--- src/rtl/fetch_sequencer.sv ---
// ---------------------------------------------------------------------------
// fetch_sequencer
//
// Instruction-fetch controller for the PLC-style core. It owns the program
// counter that addresses a combinational-read instruction ROM. Each fetched
// word is captured in an instruction register with a valid flag. Programs are
// scanned cyclically: after the last program word the pc wraps to 0 and
// scan_done pulses together with the valid flag of that last word.
//
// Optional feature macro: FETCH_SCAN_CNT_EN
//   Adds a 16-bit scan_count output. It counts scan_done pulses, wraps at
//   0xFFFF and is cleared when a run is started.
//
// Ports:
//   clk             in   rising-edge clock
//   rst_n           in   asynchronous active-low reset
//   start           in   pulse, begin a run at pc 0 (from IDLE or HALT)
//   stall           in   level, freeze fetch
//   jump            in   pulse, redirect fetch to jump_addr
//   jump_addr       in   jump target
//   halt_req        in   pulse, stop execution
//   mem_instruction in   ROM read data for address pc
//   pc              out  ROM address (registered)
//   instr           out  instruction register
//   instr_valid     out  instr holds a fresh instruction this cycle
//   scan_done       out  one-cycle pulse at end of a program scan
//   scan_count      out  completed-scan counter (FETCH_SCAN_CNT_EN only)
//   running         out  state is RUN or STALL
//   fault           out  sticky, jump target was out of range
// ---------------------------------------------------------------------------
module fetch_sequencer #(
   parameter int INSTRUCTION_WIDTH = 40,
   parameter int PC_WIDTH          = 5,
   parameter int PROG_LAST         = 6
) (
   input  logic                         clk,
   input  logic                         rst_n,
   input  logic                         start,
   input  logic                         stall,
   input  logic                         jump,
   input  logic [PC_WIDTH-1:0]          jump_addr,
   input  logic                         halt_req,
   input  logic [INSTRUCTION_WIDTH-1:0] mem_instruction,
   output logic [PC_WIDTH-1:0]          pc,
   output logic [INSTRUCTION_WIDTH-1:0] instr,
   output logic                         instr_valid,
   output logic                         scan_done,
`ifdef FETCH_SCAN_CNT_EN
   output logic [15:0]                  scan_count,
`endif
   output logic                         running,
   output logic                         fault
);

   localparam logic [PC_WIDTH-1:0] PROG_LAST_PC = PC_WIDTH'(PROG_LAST);

   typedef enum logic [1:0] {
      ST_IDLE  = 2'd0,
      ST_RUN   = 2'd1,
      ST_STALL = 2'd2,
      ST_HALT  = 2'd3
   } state_t;

   state_t                         state_q, state_d;
   logic [PC_WIDTH-1:0]            pc_q, pc_d;
   logic [INSTRUCTION_WIDTH-1:0]   instr_q, instr_d;
   logic                           instr_valid_q, instr_valid_d;
   logic                           scan_done_q, scan_done_d;
   logic                           running_q, running_d;
   logic                           fault_q, fault_d;
   logic                           start_run;

   // ------------------------------------------------------------------------
   // Next-state and output decode
   // ------------------------------------------------------------------------
   always_comb begin
      state_d       = state_q;
      pc_d          = pc_q;
      instr_d       = instr_q;
      instr_valid_d = 1'b0;
      scan_done_d   = 1'b0;
      fault_d       = fault_q;
      start_run     = 1'b0;

      case (state_q)
         ST_IDLE, ST_HALT: begin
            if (start) begin
               state_d   = ST_RUN;
               pc_d      = '0;
               fault_d   = 1'b0;
               start_run = 1'b1;
            end
         end

         ST_RUN: begin
            if (halt_req) begin
               state_d = ST_HALT;
            end else if (stall) begin
               state_d = ST_STALL;
            end else if (jump) begin
               if (jump_addr > PROG_LAST_PC) begin
                  // Out-of-range target: stop rather than fetch garbage.
                  state_d = ST_HALT;
                  fault_d = 1'b1;
               end else begin
                  // The word currently on mem_instruction belongs to the
                  // abandoned path, so it is dropped (one bubble).
                  pc_d = jump_addr;
               end
            end else begin
               instr_d       = mem_instruction;
               instr_valid_d = 1'b1;
               if (pc_q == PROG_LAST_PC) begin
                  pc_d        = '0;
                  scan_done_d = 1'b1;
               end else begin
                  pc_d = pc_q + 1'b1;
               end
            end
         end

         ST_STALL: begin
            // Jumps are deliberately dropped here; the requester re-issues.
            if (halt_req) begin
               state_d = ST_HALT;
            end else if (!stall) begin
               state_d = ST_RUN;
            end
         end

         default: begin
            state_d = ST_IDLE;
         end
      endcase

      running_d = (state_d == ST_RUN) || (state_d == ST_STALL);
   end

   // ------------------------------------------------------------------------
   // State and output registers
   // ------------------------------------------------------------------------
   always_ff @(posedge clk or negedge rst_n) begin
      if (!rst_n) begin
         state_q       <= ST_IDLE;
         pc_q          <= '0;
         instr_q       <= '0;
         instr_valid_q <= 1'b0;
         scan_done_q   <= 1'b0;
         running_q     <= 1'b0;
         fault_q       <= 1'b0;
      end else begin
         state_q       <= state_d;
         pc_q          <= pc_d;
         instr_q       <= instr_d;
         instr_valid_q <= instr_valid_d;
         scan_done_q   <= scan_done_d;
         running_q     <= running_d;
         fault_q       <= fault_d;
      end
   end

`ifdef FETCH_SCAN_CNT_EN
   // ------------------------------------------------------------------------
   // Completed-scan counter; updates on the same edge that raises scan_done.
   // ------------------------------------------------------------------------
   logic [15:0] scan_count_q, scan_count_d;

   always_comb begin
      scan_count_d = scan_count_q;
      if (start_run) begin
         scan_count_d = '0;
      end else if (scan_done_d) begin
         scan_count_d = scan_count_q + 16'd1;
      end
   end

   always_ff @(posedge clk or negedge rst_n) begin
      if (!rst_n) begin
         scan_count_q <= '0;
      end else begin
         scan_count_q <= scan_count_d;
      end
   end

   assign scan_count = scan_count_q;
`else
   // start_run only feeds the scan counter.
   logic unused_start_run;
   assign unused_start_run = start_run;
`endif

   assign pc          = pc_q;
   assign instr       = instr_q;
   assign instr_valid = instr_valid_q;
   assign scan_done   = scan_done_q;
   assign running     = running_q;
   assign fault       = fault_q;

endmodule
--- config.mk ---
export PLATFORM = asap7
export DESIGN_NAME = fetch_sequencer
export DESIGN_NICKNAME = d
export VERILOG_FILES = /design/src/rtl/fetch_sequencer.sv
export SDC_FILE = /design/constraint.sdc
export NUM_CORES = 1
export LEC_CHECK = 0
export BUFFER_PORTS_ARGS = -buffer_cell BUFx2_ASAP7_75t_R
export CORE_UTILIZATION = 50
export CORNER = TC
export CTS_BUF_LIST = BUFx4_ASAP7_75t_R
export DETAILED_ROUTE_END_ITERATION = 7
export PLACE_DENSITY = 0.8
export REMOVE_ABC_BUFFERS = 1
export SYNTH_ARGS = -nofsm -noshare
export SYNTH_HDL_FRONTEND = slang
export SYNTH_SLANG_ARGS = --single-unit
--- constraint.sdc ---
# times in ps, capacitances in fF
create_clock -name clk -period 350 [get_ports clk]
set_input_delay 35 -clock clk [delete_from_list [all_inputs] [get_ports clk]]
set_output_delay 35 -clock clk [all_outputs]
set_load 0.5 [all_outputs]
--- asap7_excerpts/config.mk ---
# Excerpt of asap7/config.mk
# The design's config.mk overrides what is set with ?=.
export DONT_USE_CELLS          = *x1p*_ASAP7* *xp*_ASAP7*
export DONT_USE_CELLS          += SDF* ICG*
export IO_PLACER_H             ?= M4
export IO_PLACER_V             ?= M5
export MIN_ROUTING_LAYER       ?= M2
export MIN_CLK_ROUTING_LAYER   ?= M4
export MAX_ROUTING_LAYER       ?= M7
--- asap7_excerpts/tech.lef ---
# Excerpt of asap7/lef/asap7_tech_1x_201209.lef
LAYER M2
  TYPE ROUTING ;
  DIRECTION HORIZONTAL ;
  WIDTH 0.018 ;
  PITCH 0.045 0.036 ;
END M2
LAYER M3
  TYPE ROUTING ;
  DIRECTION VERTICAL ;
  PITCH 0.036 ;
  WIDTH 0.018 ;
END M3
LAYER M4
  TYPE ROUTING ;
  DIRECTION HORIZONTAL ;
  PITCH 0.048 ;
  WIDTH 0.024 ;
END M4
LAYER M5
  TYPE ROUTING ;
  DIRECTION VERTICAL ;
  PITCH 0.048 ;
  WIDTH 0.024 ;
END M5
LAYER M6
  TYPE ROUTING ;
  DIRECTION HORIZONTAL ;
  PITCH 0.064 ;
  WIDTH 0.032 ;
END M6
LAYER M7
  TYPE ROUTING ;
  DIRECTION VERTICAL ;
  PITCH 0.064 ;
  WIDTH 0.032 ;
  TYPE ROUTING ;
  DIRECTION VERTICAL ;
END M7
# Excerpt of asap7/lef/asap7sc7p5t_28_R_1x_220121a.lef
SITE asap7sc7p5t
  CLASS CORE ;
  SIZE 0.054 BY 0.270 ;
END asap7sc7p5t
--- asap7_excerpts/setRC.tcl ---
# Excerpt of asap7/setRC.tcl
# kohm/um and fF/um, for estimates until the routed wires are extracted.
set_layer_rc -layer M2 -resistance 4.62311E-02 -capacitance 1.84542E-01
set_layer_rc -layer M3 -resistance 3.63251E-02 -capacitance 1.53955E-01
set_layer_rc -layer M4 -resistance 2.03083E-02 -capacitance 1.89434E-01
set_layer_rc -layer M5 -resistance 1.93005E-02 -capacitance 1.71593E-01
set_layer_rc -layer M6 -resistance 1.18619E-02 -capacitance 1.76146E-01
set_layer_rc -layer M7 -resistance 1.25311E-02 -capacitance 1.47030E-01
set_wire_rc -signal -resistance 3.23151E-02 -capacitance 1.73323E-01
set_wire_rc -clock -resistance 5.13971E-02 -capacitance 1.44549E-01
--- asap7_excerpts/cells.lib ---
/* Excerpt of the cell library that the flow read, with its values unchanged. It holds, for a
   selection of cell families, the type with the most instances after synthesis of run 1. Some cells
   of the worst setup path after synthesis of run 1 are included. Delay tables are given for some
   arcs of that path. Where several tables fit an arc's edges, the slowest sets its delay; tables
   that set no delay on this path are left out. Further tables are examples, with their first few
   index points only. Units and nominal conditions, the same in each file, are given once. Other
   cells, attributes and tables are omitted. */
/* asap7/lib/NLDM/asap7sc7p5t_AO_RVT_TT_nldm_211120.lib.gz */
library (asap7sc7p5t_AO_RVT_TT_nldm_211120) {
  delay_model : table_lookup;
  capacitive_load_unit (1,ff);
  leakage_power_unit : "1pW";
  time_unit : "1ps";
  voltage_unit : "1V";
  nom_temperature : 25;
  nom_voltage : 0.7;
  operating_conditions (PVT_0P7V_25C) {
    process : 1;
    temperature : 25;
    voltage : 0.7;
  }
  lu_table_template (delay_template_7x7_x1) {
    variable_1 : input_net_transition;
    variable_2 : total_output_net_capacitance;
  }
  cell (AO21x1_ASAP7_75t_R) {
    area : 0.08748;
    pin (Y) {
      direction : output;
      function : "(A1 * A2) + (B)";
      max_capacitance : 46.08;
      timing () {
        related_pin : "B";
        timing_sense : positive_unate;
        timing_type : combinational;
        when : "(!A1 * A2)";
        cell_fall (delay_template_7x7_x1) {
          index_1 ("5, 10, 20, 40, 80, 160, 320");
          index_2 ("0.72, 1.44, 2.88, 5.76, 11.52, 23.04, 46.08");
          values ( \
            "20.81, 23.8612, 29.1279, 38.7999, 57.5879, 94.9455, 169.559", \
            "22.0584, 25.1099, 30.3734, 40.0511, 58.8442, 96.2096, 170.819", \
            "24.6174, 27.6486, 32.9208, 42.6057, 61.4042, 98.7667, 173.379", \
            "28.9417, 32.0751, 37.433, 47.1668, 65.987, 103.329, 177.942", \
            "35.149, 38.4277, 43.9538, 53.8348, 72.8262, 110.203, 184.794", \
            "44.1108, 47.6239, 53.3742, 63.4855, 82.4563, 120.003, 194.66", \
            "57.3373, 61.3034, 67.5283, 77.9373, 96.9572, 134.506, 209.271" \
          );
        }
      }
    }
    pin (A1) {
      direction : input;
      capacitance : 0.556025;
    }
    pin (A2) {
      direction : input;
      capacitance : 0.57002;
    }
    pin (B) {
      direction : input;
      capacitance : 0.570737;
    }
  }
}
/* asap7/lib/NLDM/asap7sc7p5t_INVBUF_RVT_TT_nldm_220122.lib.gz */
library (asap7sc7p5t_INVBUF_RVT_TT_nldm_211120) {
  cell (INVx1_ASAP7_75t_R) {
    area : 0.04374;
    leakage_power () {
      value : 51.1588;
    }
    pin (Y) {
      direction : output;
      function : "!A";
      max_capacitance : 46.08;
    }
    pin (A) {
      direction : input;
      capacitance : 0.619928;
    }
  }
}
/* asap7/lib/NLDM/asap7sc7p5t_SEQ_RVT_TT_nldm_220123.lib */
library (asap7sc7p5t_SEQ_RVT_TT_nldm_220123) {
  lu_table_template (delay_template_7x7) {
    variable_1 : input_net_transition;
    variable_2 : total_output_net_capacitance;
  }
  power_lut_template (passive_power_template_7x1) {
    variable_1 : input_transition_time;
  }
  cell (DFFASRHQNx1_ASAP7_75t_R) {
    area : 0.37908;
    leakage_power () {
      value : 288.555;
    }
    pin (QN) {
      direction : output;
      function : "IQN";
      max_capacitance : 46.08;
      timing () {
        related_pin : "CLK";
        timing_sense : non_unate;
        timing_type : rising_edge;
        cell_rise (delay_template_7x7) {
          index_1 ("5, 10, 20, 40, 80, 160, 320");
          index_2 ("0.72, 1.44, 2.88, 5.76, 11.52, 23.04, 46.08");
          values ( \
            "51.286, 56.4726, 65.0016, 79.1087, 103.387, 149.391, 240.437", \
            "53.0107, 58.1956, 66.7304, 80.8384, 105.117, 151.12, 242.151", \
            "56.3661, 61.5683, 70.0939, 84.197, 108.496, 154.343, 245.679", \
            "61.9452, 67.1315, 75.668, 89.7751, 114.05, 160.054, 251.087", \
            "69.8395, 75.034, 83.5705, 97.6775, 121.97, 167.944, 259.157", \
            "80.5917, 85.7686, 94.3048, 108.414, 132.658, 178.637, 269.669", \
            "94.6007, 99.7828, 108.309, 122.414, 146.703, 192.672, 283.54" \
          );
        }
      }
    }
    pin (CLK) {
      direction : input;
      capacitance : 0.462899;
      internal_power () {
        when : "(!D * !RESETN * !SETN * !QN)";
        rise_power (passive_power_template_7x1) {
          index_1 ("5, 10");
          values ( \
            "0.267014, 0.264108" \
          );
        }
      }
    }
    pin (D) {
      direction : input;
      capacitance : 0.561679;
    }
    pin (RESETN) {
      direction : input;
      capacitance : 0.73979;
    }
    pin (SETN) {
      direction : input;
      capacitance : 1.07945;
    }
    ff (IQN,IQNN) {
      clear : "!SETN";
      clocked_on : "CLK";
      next_state : "!D";
      preset : "!RESETN";
    }
  }
}
/* asap7/lib/NLDM/asap7sc7p5t_SIMPLE_RVT_TT_nldm_211120.lib.gz */
library (asap7sc7p5t_SIMPLE_RVT_TT_nldm_211120) {
  lu_table_template (delay_template_7x7_x1) {
    variable_1 : input_net_transition;
    variable_2 : total_output_net_capacitance;
  }
  cell (AND2x2_ASAP7_75t_R) {
    area : 0.08748;
    leakage_power () {
      value : 149.786;
    }
    pin (Y) {
      direction : output;
      function : "(A * B)";
      max_capacitance : 92.16;
    }
    pin (A) {
      direction : input;
      capacitance : 0.483326;
    }
    pin (B) {
      direction : input;
      capacitance : 0.526322;
    }
  }
  cell (OR5x1_ASAP7_75t_R) {
    area : 0.11664;
    pin (Y) {
      direction : output;
      function : "(A) + (B) + (C) + (D) + (E)";
      max_capacitance : 46.08;
      timing () {
        related_pin : "B";
        timing_sense : positive_unate;
        timing_type : combinational;
        cell_fall (delay_template_7x7_x1) {
          index_1 ("5, 10, 20, 40, 80, 160, 320");
          index_2 ("0.72, 1.44, 2.88, 5.76, 11.52, 23.04, 46.08");
          values ( \
            "40.2912, 44.8073, 52.0783, 63.9474, 84.4972, 122.653, 197.505", \
            "41.3453, 45.8883, 53.1285, 65.0112, 85.5596, 123.711, 198.561", \
            "43.4673, 48.015, 55.2629, 67.1346, 87.6673, 125.863, 200.691", \
            "47.8563, 52.3407, 59.5825, 71.4489, 92.0036, 130.148, 205.004", \
            "55.5851, 60.2643, 67.7799, 79.8665, 100.514, 138.732, 213.563", \
            "67.1004, 71.9537, 79.4567, 91.8224, 112.855, 151.625, 226.544", \
            "84.306, 89.5504, 97.5761, 110.228, 131.456, 170.203, 245.729" \
          );
        }
      }
    }
    pin (A) {
      direction : input;
      capacitance : 0.516661;
    }
    pin (B) {
      direction : input;
      capacitance : 0.469667;
    }
    pin (C) {
      direction : input;
      capacitance : 0.468006;
    }
    pin (D) {
      direction : input;
      capacitance : 0.468636;
    }
    pin (E) {
      direction : input;
      capacitance : 0.505944;
    }
  }
}
### Word level (Yosys, flattened, before mapping)

Index checks and enable logic that the tools add are counted.

| cells by class | value |
|---|---|
| bitwise logic cells | 3 |
| order comparisons | 1 |
| muxes and demuxes | 30 |
| reduce and logical (&&, ||, !) cells | 7 |
| eq/ne operators | 12 |
| add/sub/neg operators | 1 |

Operators by type and width:

| kind | count |
|---|---|
| $mux W5 | 6 |
| $mux W1 | 14 |
| $mux W2 | 7 |
| $ne A2 B2 Y1 const B | 5 |
| $pmux W5 S2 | 1 |
| $eq A2 B2 Y1 const B | 3 |
| $pmux W2 S3 | 1 |
| $reduce_and A6 Y1 | 1 |
| $add A5 B1 Y5 const B | 1 |
| $eq A5 B3 Y1 const B | 1 |
| $gt A5 B3 Y1 const B | 1 |
| $reduce_and A5 Y1 | 1 |
| $eq A2 B1 Y1 const B | 2 |
| $reduce_and A4 Y1 | 1 |
| $ne A3 B3 Y1 const B | 1 |
| $not A1 Y1 | 3 |
| $logic_not A2 Y1 | 1 |
| $pmux W1 S2 | 1 |
| $reduce_bool A2 Y1 | 1 |
| $reduce_or A2 Y1 | 1 |
| $logic_or A1 B1 Y1 | 1 |

| storage, ports and cells | value |
|---|---|
| input port bits | 51 |
| output and inout bits | 49 |
| bits in registers | 51 |

### Longest topological paths before layout

Gate-level depths: netlist of run 1.

| logic depth | value |
|---|---|
| depth after elaboration | 8 |
| gate-level depth with buffers | 6 |

### Worst setup path before layout of run 1

Ideal clock, no wire load.

| timing | value |
|---|---|
| kind | register to register |
| from | reg state_q[1] |
| to | reg pc_q[4] (netlist: pc[4]) |
| cell stages (with the launch flop) | 7 |
| buffers on the path | 2 |
| clock period less this slack | 247.2 ps |
| slack | 102.8 ps |
| arrival time | 219.3 ps |
| setup time | 27.9 ps |
| required time | 322.1 ps |
| path through | DFFASRHQNx1 INVx2 OR5x1 BUFx6f BUFx6f AO21x1 OAI21x1 |

| on the way | value |
|---|---|
| cells in the longest elaborated chain, start to end | 4 |
| elaborated cells between the ends (all ways) | 11 |
| those cells by class | eq/ne (6); mux (1); reduce/logical (4) |

Ends and longest elaborated chain:

| element | RTL line | source |
|---|---|---|
| start: declaration | 64 | `state_t state_q, state_d;` |
| start signal: assignment | 152 | `state_q <= state_d;` |
| $eq A2 B2 Y1 or $logic_not A2 Y1 (tied branches) | 85 | `case (state_q)` |
| $reduce_or A2 Y1 | 85 |  |
| $ne A2 B2 Y1 (no line) or $reduce_bool A2 Y1 (tied branches) | n/a |  |
| $reduce_and A5 Y1 (no line) | n/a |  |
| end signal: assignment | 153 | `pc_q <= pc_d;` |
| end: declaration | 65 | `logic [PC_WIDTH-1:0] pc_q, pc_d;` |

Parallel ways exist; a longest one is shown, timed or not.
A chain may end at the register's enable or synchronous reset.

### Worst setup path after layout of run 1

| timing | value |
|---|---|
| from | reg state_q[1] |
| to | reg instr_q[21] (netlist: instr[21]) |

| on the way | value |
|---|---|
| cells in the longest elaborated chain, start to end | 2 |

Ends and longest elaborated chain:

| element | RTL line | source |
|---|---|---|
| $eq A2 B1 Y1 | 85 |  |
| $reduce_and A4 Y1 (no line) | n/a |  |
| end signal: assignment | 154 | `instr_q <= instr_d;` |
| end: declaration | 66 | `logic [INSTRUCTION_WIDTH-1:0] instr_q, instr_d;` |

No other way between the ends.

### The excerpt's cells in the synthesized netlist of run 1

Cells by type:

| library cell | count | area (µm²) |
|---|---|---|
| INVx1 | 54 | 2.362 |
| DFFASRHQNx1 | 51 | 19.333 |
| AND2x2 | 43 | 3.762 |
| AO21x1 | 5 | 0.437 |
| OR5x1 | 1 | 0.117 |
| other types (25) | 96 | 10.060 |
| total | 250 | 36.071 |

### Worst setup path after synthesis of run 1, arc by arc

Ideal clock, no wire load.

| launch | value |
|---|---|
| kind | register to register |
| clock arrival at the launching flip-flop | 0.0 ps |

Arc by arc:

| library cell | pins | edge in and out | input transition (ps) | fanout | load (fF) | arc delay (ps) | output arrival (ps) |
|---|---|---|---|---|---|---|---|
| DFFASRHQNx1 | CLK to QN | rise to rise | 0.0 | 8 | 5.27 | 75.0 | 75.0 |
| INVx2 | A to Y | rise to fall | 59.2 | 5 | 2.63 | 19.0 | 94.0 |
| OR5x1 | B to Y | fall to fall | 21.4 | 1 | 1.20 | 46.8 | 140.8 |
| BUFx6f | A to Y | fall to fall | 20.0 | 7 | 7.62 | 24.7 | 165.5 |
| BUFx6f | A to Y | fall to fall | 13.5 | 10 | 5.78 | 21.2 | 186.7 |
| AO21x1 | B to Y | fall to fall | 11.3 | 1 | 1.25 | 24.6 | 211.3 |
| OAI21x1 | B to Y | fall to rise | 13.3 | 1 | 0.56 | 8.0 | 219.3 |

| at the end point | value |
|---|---|
| arrival time | 219.3 ps |
| required time | 322.1 ps |
| slack | 102.8 ps |

==> results of run 1 <==
[critical path, stage by stage, from the launching register on]
cell         delay (ps)
DFFASRHQNx1          88
INVx2                22
OR5x1                54
BUFx3                55
AND2x2               38
AO21x2               25
[cell type report]
class,count,area [sq um]
fill,395,20.79
tie,51,2.231
tap,62,1.808
clock buffer,5,0.5103
timing repair buffer,139,10.15
inverter,56,2.493
sequential,51,19.33
multi-input combinational,132,12.95
clock inverter,3,0.2479
[timing repair]
item,in CTS,in global routing
hold endpoints to repair,39,0
setup endpoints to repair,0,0
hold buffers,39,0
[state kept, by name, indices dropped and copies added (netlist names)]
| name | count |
|---|---|
| fault | 1 |
| instr | 40 |
| instr_valid | 1 |
| pc | 5 |
| running | 1 |
| scan_done | 1 |
| state_q | 2 |
[kinds of logic after synthesis]
family | Yosys count | synth area share
compound gates | 62 | 0.1827
xor+xnor | 2 | 0.008892
other cells | 1 | 0.001213
simple gates | 68 | 0.1673
flops | 51 | 0.5360
buf+inv | 66 | 0.1039
[layer usage]
metal  wire length [microns]  vias to the layer above
M7                         0                        -
M6                         0                        0
M5                        48                        0
M4                        92                       56
M3                       340                      205
M2                       248                     1460
M1                         -                     1098
[per-stage QoR]
step | hold slack [ps] | setup TNS, ps
after CTS | 5.217 | 0
after detailed placement | 61.24 | 0
after floorplan | 13.84 | -871.5
after global placement | 60.50 | 0
after global routing | 5.359 | 0
final | 5.987 | 0
[worst min path at each step]
stage	end	slack, ps	cells past startpoint
global route	pc[1]	5	3
CTS	pc[1]	5	3
global placement	pc[4]	60	1
detailed placement	pc[4]	61	1
floorplan	fault	14	0
finish	pc[1]	6	3
[cells in the mapped netlist, drive strengths merged]
cell / n / area [sq um]
INV: 56 / 2.493
DFFASRHQN: 51 / 19.33
AND2: 43 / 3.762
AO21: 43 / 4.316
BUF: 10 / 1.254
NOR2: 7 / 0.6124
OA21: 5 / 0.5103
AND3: 4 / 0.3499
OR3: 4 / 0.3499
AO32: 3 / 0.3499
OA211: 3 / 0.3499
OR2: 3 / 0.2624
OR4: 3 / 0.3062
NAND2: 2 / 0.1750
OAI21: 2 / 0.2333
OAI22: 2 / 0.2916
AND4: 1 / 0.1021
AO22: 1 / 0.1312
AOI21: 1 / 0.1166
AOI22: 1 / 0.1458
OA22: 1 / 0.1458
OR5: 1 / 0.1166
TIEHI: 1 / 0.04374
XNOR2: 1 / 0.1604
XOR2: 1 / 0.1604
[power groups by stage]
stage               combinational (mW)  sequential, mW  clock [mW]
finish                           0.339           0.286      0.0863
global route                     0.357           0.291      0.0938
CTS                              0.341           0.287      0.0893
detailed placement               0.332           0.292           0
global placement                 0.329           0.290           0
floorplan                        0.226           0.288           0
==> results.tsv, run 1 <==
metric	value	unit
CTS buffer count	5	
Skew-Pair Late Insertion Delay	58	ps
Die Height	10.49	microns
startpoint types	flop	
Switching Fraction	0.2969	
mean post-synth cell area	0.1443	sq um
pwr dens	14320	nW/um^2
vias in the first global route	2755	
Worst-path clk slew	29	ps
CTS HTree Levels	2	
global-route wire length before repair	1.204	mm
gpl congestion	0.5159	
outcome	finished clean	
Mapped Area	36.07	sq um
die span in x	10.49	microns
largest net degree at the start of global routing	52	
antenna cell count	0	
routed via count	2819	
Final Power	711.7	uW
Mapped Cells	250	
worst reg-to-reg path cell count	5	
final setup fails	0	
DP Wirelength	521.4	microns
Final period util	0.8417	
Placed Area	46.12	sq um
Max-Cap Viols	0	
Min-Delay Path Class	input pin to flop	
# nets final	487	
M4 Usage GRT	0.03380	
post-layout util	0.7051	
DR vias/cell	5.649	
M2 usage	0.1799	
Logic pwr share	0.476	
crit path max fanout	42	
WL/cell	1.463	microns
DRC	0	
worst slack at placement	62.57	ps
Synth warnings	1	
Final Instance Count excl. Fillers	499	
leading cell types in the layout, fill and taps excluded	BUFx2, INVx1, DFFASRHQNx1, TIEHIx1, AND2x2	
worst setup margin	55.40	ps
Antenna Violating Nets Remaining	0	
Most Crowded Layer GR	M2	
Worst R2R End	instr[21]	
max frequency	3394	MHz
routing usage on M3	0.1611	
clock share of power	0.121	
# rows	31	
final hold vios	0	
WS Path Type	flop to flop	
Distinct cells, synth	30	
fin crit period	294.6	ps
CTS tree	done	
final WL	730	microns
post_cts resized	0	
die area	110.1	sq um
DR pass1 iterations	2	
Worst Setup SP	state_q[1]	
layout cell share with drive strength beyond 1	0.5584	
DRT iter0 DRCs	137	
reg-to-reg setup timing slack	55	ps
Worst EP arrival	348	ps
Max clock buf depth	2	
worst vdd ir	3416	uV
Static Leak	33.94	nW
area of the core region	70.51	sq um
launch point of the worst hold path	jump	
register bit count reported by yosys	51	
Power Internal	500.4	uW
Initial Util	0.5116	
number of I/O pins	100	
part of the power in registers	0.402	
CP endpoint	instr[21]	
slew at the pin with the worst max-slew slack	232.7	ps
clk root buf	BUFx4	
Sink Count	51	
worst path required time	403	ps
Total GRT Usage	0.08351	
register area share after synthesis	0.5360	
clock skew	4.629	ps
grt total ovfl	0	
worst r2r src	state_q[1]	
unrepaired setup endpoints after global routing	no	
setup bufs post-CTS	0	
Net Sw Power	211.3	uW
max-slew violation count	0	
Area Growth Syn to Fin	37.83	%
commonest non-fill, non-tap cell in the layout	BUFx2	
fin area	49.72	sq um
element type at the critical path end	flop	
relative slew slack	0.2728	
Port Buffers	99	
Placed Cells	452	
(Power assumes the default switching activity.)
==> run 2: changes to the inputs <==
- ABC_AREA: unset -> 1
- CORE_UTILIZATION: 50 -> 48
- clock period: 350 -> 270 ps (I/O delays scaled with it)
==> results.tsv, run 2 <==
metric	value	unit	change
relative slew slack	0.2877		+0.01486
Hold WS	1.277	ps	-4.709 ps
worst path required time	312	ps	-91 ps
die area	116.9	sq um	+6.2%
pwr dens	18830	nW/um^2	+32%
Max clock buf depth	2		unchanged
Top FF cell, synth	DFFASRHQNx1		
CTS tree	done		
Layout fillers	407		+3.0%
final WL	821	microns	+12%
die span in x	10.81	microns	+3.0%
leading cell types in the layout, fill and taps excluded	BUFx2, INVx1, DFFASRHQNx1, TIEHIx1, AND3x1		
Static Leak	35.22	nW	+3.8%
CTS buffer count	5		unchanged
count leader, synth	INVx1		
CP max-delay cell	DFFASRHQNx1		
clock share of power	0.116		-0.005
Net Sw Power	326.9	uW	+55%
CP max stage delay	84	ps	-5 ps
final hold vios	0		unchanged
Total GRT Usage	0.08468		+0.001168
Die Height	10.81	microns	+3.0%
largest net degree at the start of global routing	52		unchanged
Worst EP arrival	302	ps	-46 ps
CTS HTree Levels	2		unchanged
worst vdd ir	4770	uV	+40%
max-slew violation count	0		unchanged
commonest non-fill, non-tap cell in the layout	BUFx2		
vias in the first global route	2765		+0.36%
Initial Util	0.4932		-0.01833
Min-Delay Path Class	input pin to flop		
Skew-Pair Late Insertion Delay	57	ps	about the same
setup_tns	0	ps	unchanged
grt total ovfl	0		unchanged
part of the power in registers	0.416		+0.014
startpoint types	flop		
worst slack at placement	18.80	ps	-43.77 ps
DRC	0		unchanged
DP Wirelength	608.5	microns	+17%
dominant cells by area after synthesis	DFFASRHQNx1, AO21x2, AND3x1		
Multi-input gate area	13.72	sq um	+6.0%
WS Path Type	flop to flop		
antenna cell count	0		unchanged
fin crit period	260.2	ps	-34.42 ps
element type at the critical path end	flop		
CP Cell Sequence	NOR2x2 -> NAND2x2 -> INVx3 -> BUFx6f -> AND3x1 -> AO21x2		
gpl congestion	0.5338		+3.5%
Mapped Area	37.28	sq um	+3.4%
Area Growth Syn to Fin	37.47	%	
register bit count reported by yosys	51		unchanged
DR pass1 iterations	4		+2
# nets final	499		+2.5%
Final period util	0.9636		+0.1219
outcome	finished clean		
DR vias/cell	5.836		+3.3%
Antenna Violating Nets Remaining	0		unchanged
unrepaired setup endpoints after global routing	no		
Logic pwr share	0.468		-0.008
clock skew	3.414	ps	-1.215 ps
setup bufs post-CTS	0		unchanged
worst setup margin	9.821	ps	-45.58 ps
max frequency	3844	MHz	+13%
Synth warnings	1		unchanged
Switching Fraction	0.3388		+0.04192
area of the core region	75.58	sq um	+7.2%
top cell type's share of synthesized area	0.5186		-0.01740
routed via count	2994		+6.2%
register area share after synthesis	0.5186		-0.01740
Mapped Cells	262		+4.8%
crit path max fanout	29		-31%
Sink Count	51		unchanged
# rows	32		+3.2%
Register Area	19.33	sq um	unchanged
post_cts resized	0		unchanged
Post-synth top cells	INVx1, DFFASRHQNx1, AND3x1, AO21x2, OAI21x1		
global-route wire length before repair	1.259	mm	+4.6%
layout cell share with drive strength beyond 1	0.4499		-0.1085
WL/cell	1.600	microns	+9.4%
Max-Cap Viols	0		unchanged
mean post-synth cell area	0.1423	sq um	-1.4%
Port Buffers	99		unchanged
Distinct cells, synth	24		-20%
Worst-path clk slew	27	ps	about the same
Yosys top cell by area	DFFASRHQNx1		
share of synthesized registers carrying an async set or reset	1.000		unchanged
clk root buf	BUFx4		
final setup fails	0		unchanged
Final Power	964.8	uW	+36%
DRT iter0 DRCs	70		-49%
Power Internal	637.8	uW	+27%
number of I/O pins	100		unchanged
max reg flops	40		unchanged
slew at the pin with the worst max-slew slack	227.9	ps	-4.754 ps
[run 2: cell type report]
type	instances	area share
clock inverters	2	0.002845
well taps	64	0.03642
clock buffers	6	0.01195
inverters	62	0.05434
repair buffers	142	0.2060
multi-input cells	135	0.2677
flip-flops and latches	51	0.3772
tie cells	51	0.04353
[run 2: worst paths after layout]
path                                startpoint         to  slack, ps  cells after the start
min                        mem_instruction[33]  instr[33]          1                      3
max in group asynchronous                rst_n  instr[36]        215                      1
max                                 state_q[0]  instr[26]         10                      6
min reg2reg                              fault      fault         57                      1
min in group asynchronous                rst_n  instr[38]         11                      1
max reg2reg                         state_q[0]  instr[26]         10                      6
[run 2: cell families (layout without fill, tap and decap cells)]
group | Yosys count | in the layout | synth area share
DFF | 51 | 51 | 0.5186
and+or+nand+nor | 66 | 66 | 0.1635
buffers and inverters | 75 | 212 | 0.1122
other | 1 | 51 | 0.001173
AOI/OAI and AO/OA | 66 | 66 | 0.1916
xor gates and xnor gates | 3 | 3 | 0.01291
[run 2: timing repair]
action | 4_1_cts | 5_1_grt
setup endpoints to repair | 0 | 0
hold endpoints to repair | 17 | 19
hold buffers | 18 | 19
[run 2: power groups by stage]
stage	Combinational, mW	Sequential, mW	Clock [mW]
floorplan	0.280	0.403	0
global placement	0.436	0.407	0
detailed placement	0.441	0.409	0
CTS	0.448	0.402	0.114
global route	0.479	0.407	0.121
finish	0.451	0.401	0.112
[run 2: layer usage]
layer | wire length, microns | global-route usage
M2 | 285 | 0.1943
M3 | 385 | 0.1602
M4 | 111 | 0.03886
M5 | 38 | 0.02407
M6 | 0 | 0
M7 | 0 | 0
[run 2: critical path, delay by kind of cell, from the launching register on]
family	cells	cell delay, ps
compound gates	1	17
buf+inv	2	61
flops	1	84
simple gates	3	73
[run 2: per-stage QoR]
| stage | utilization | instances | cell area (sq um) |
|---|---|---|---|
| 4_1_cts | 0.6597 | 494 | 49.86 |
| 6_report | 0.6780 | 513 | 51.25 |
| 3_5_place_dp | 0.6323 | 468 | 47.79 |
| 2_1_floorplan | - | 299 | 38.07 |
| 3_3_place_gp | 0.6323 | 468 | 47.79 |
| 5_1_grt | 0.6780 | 513 | 51.25 |
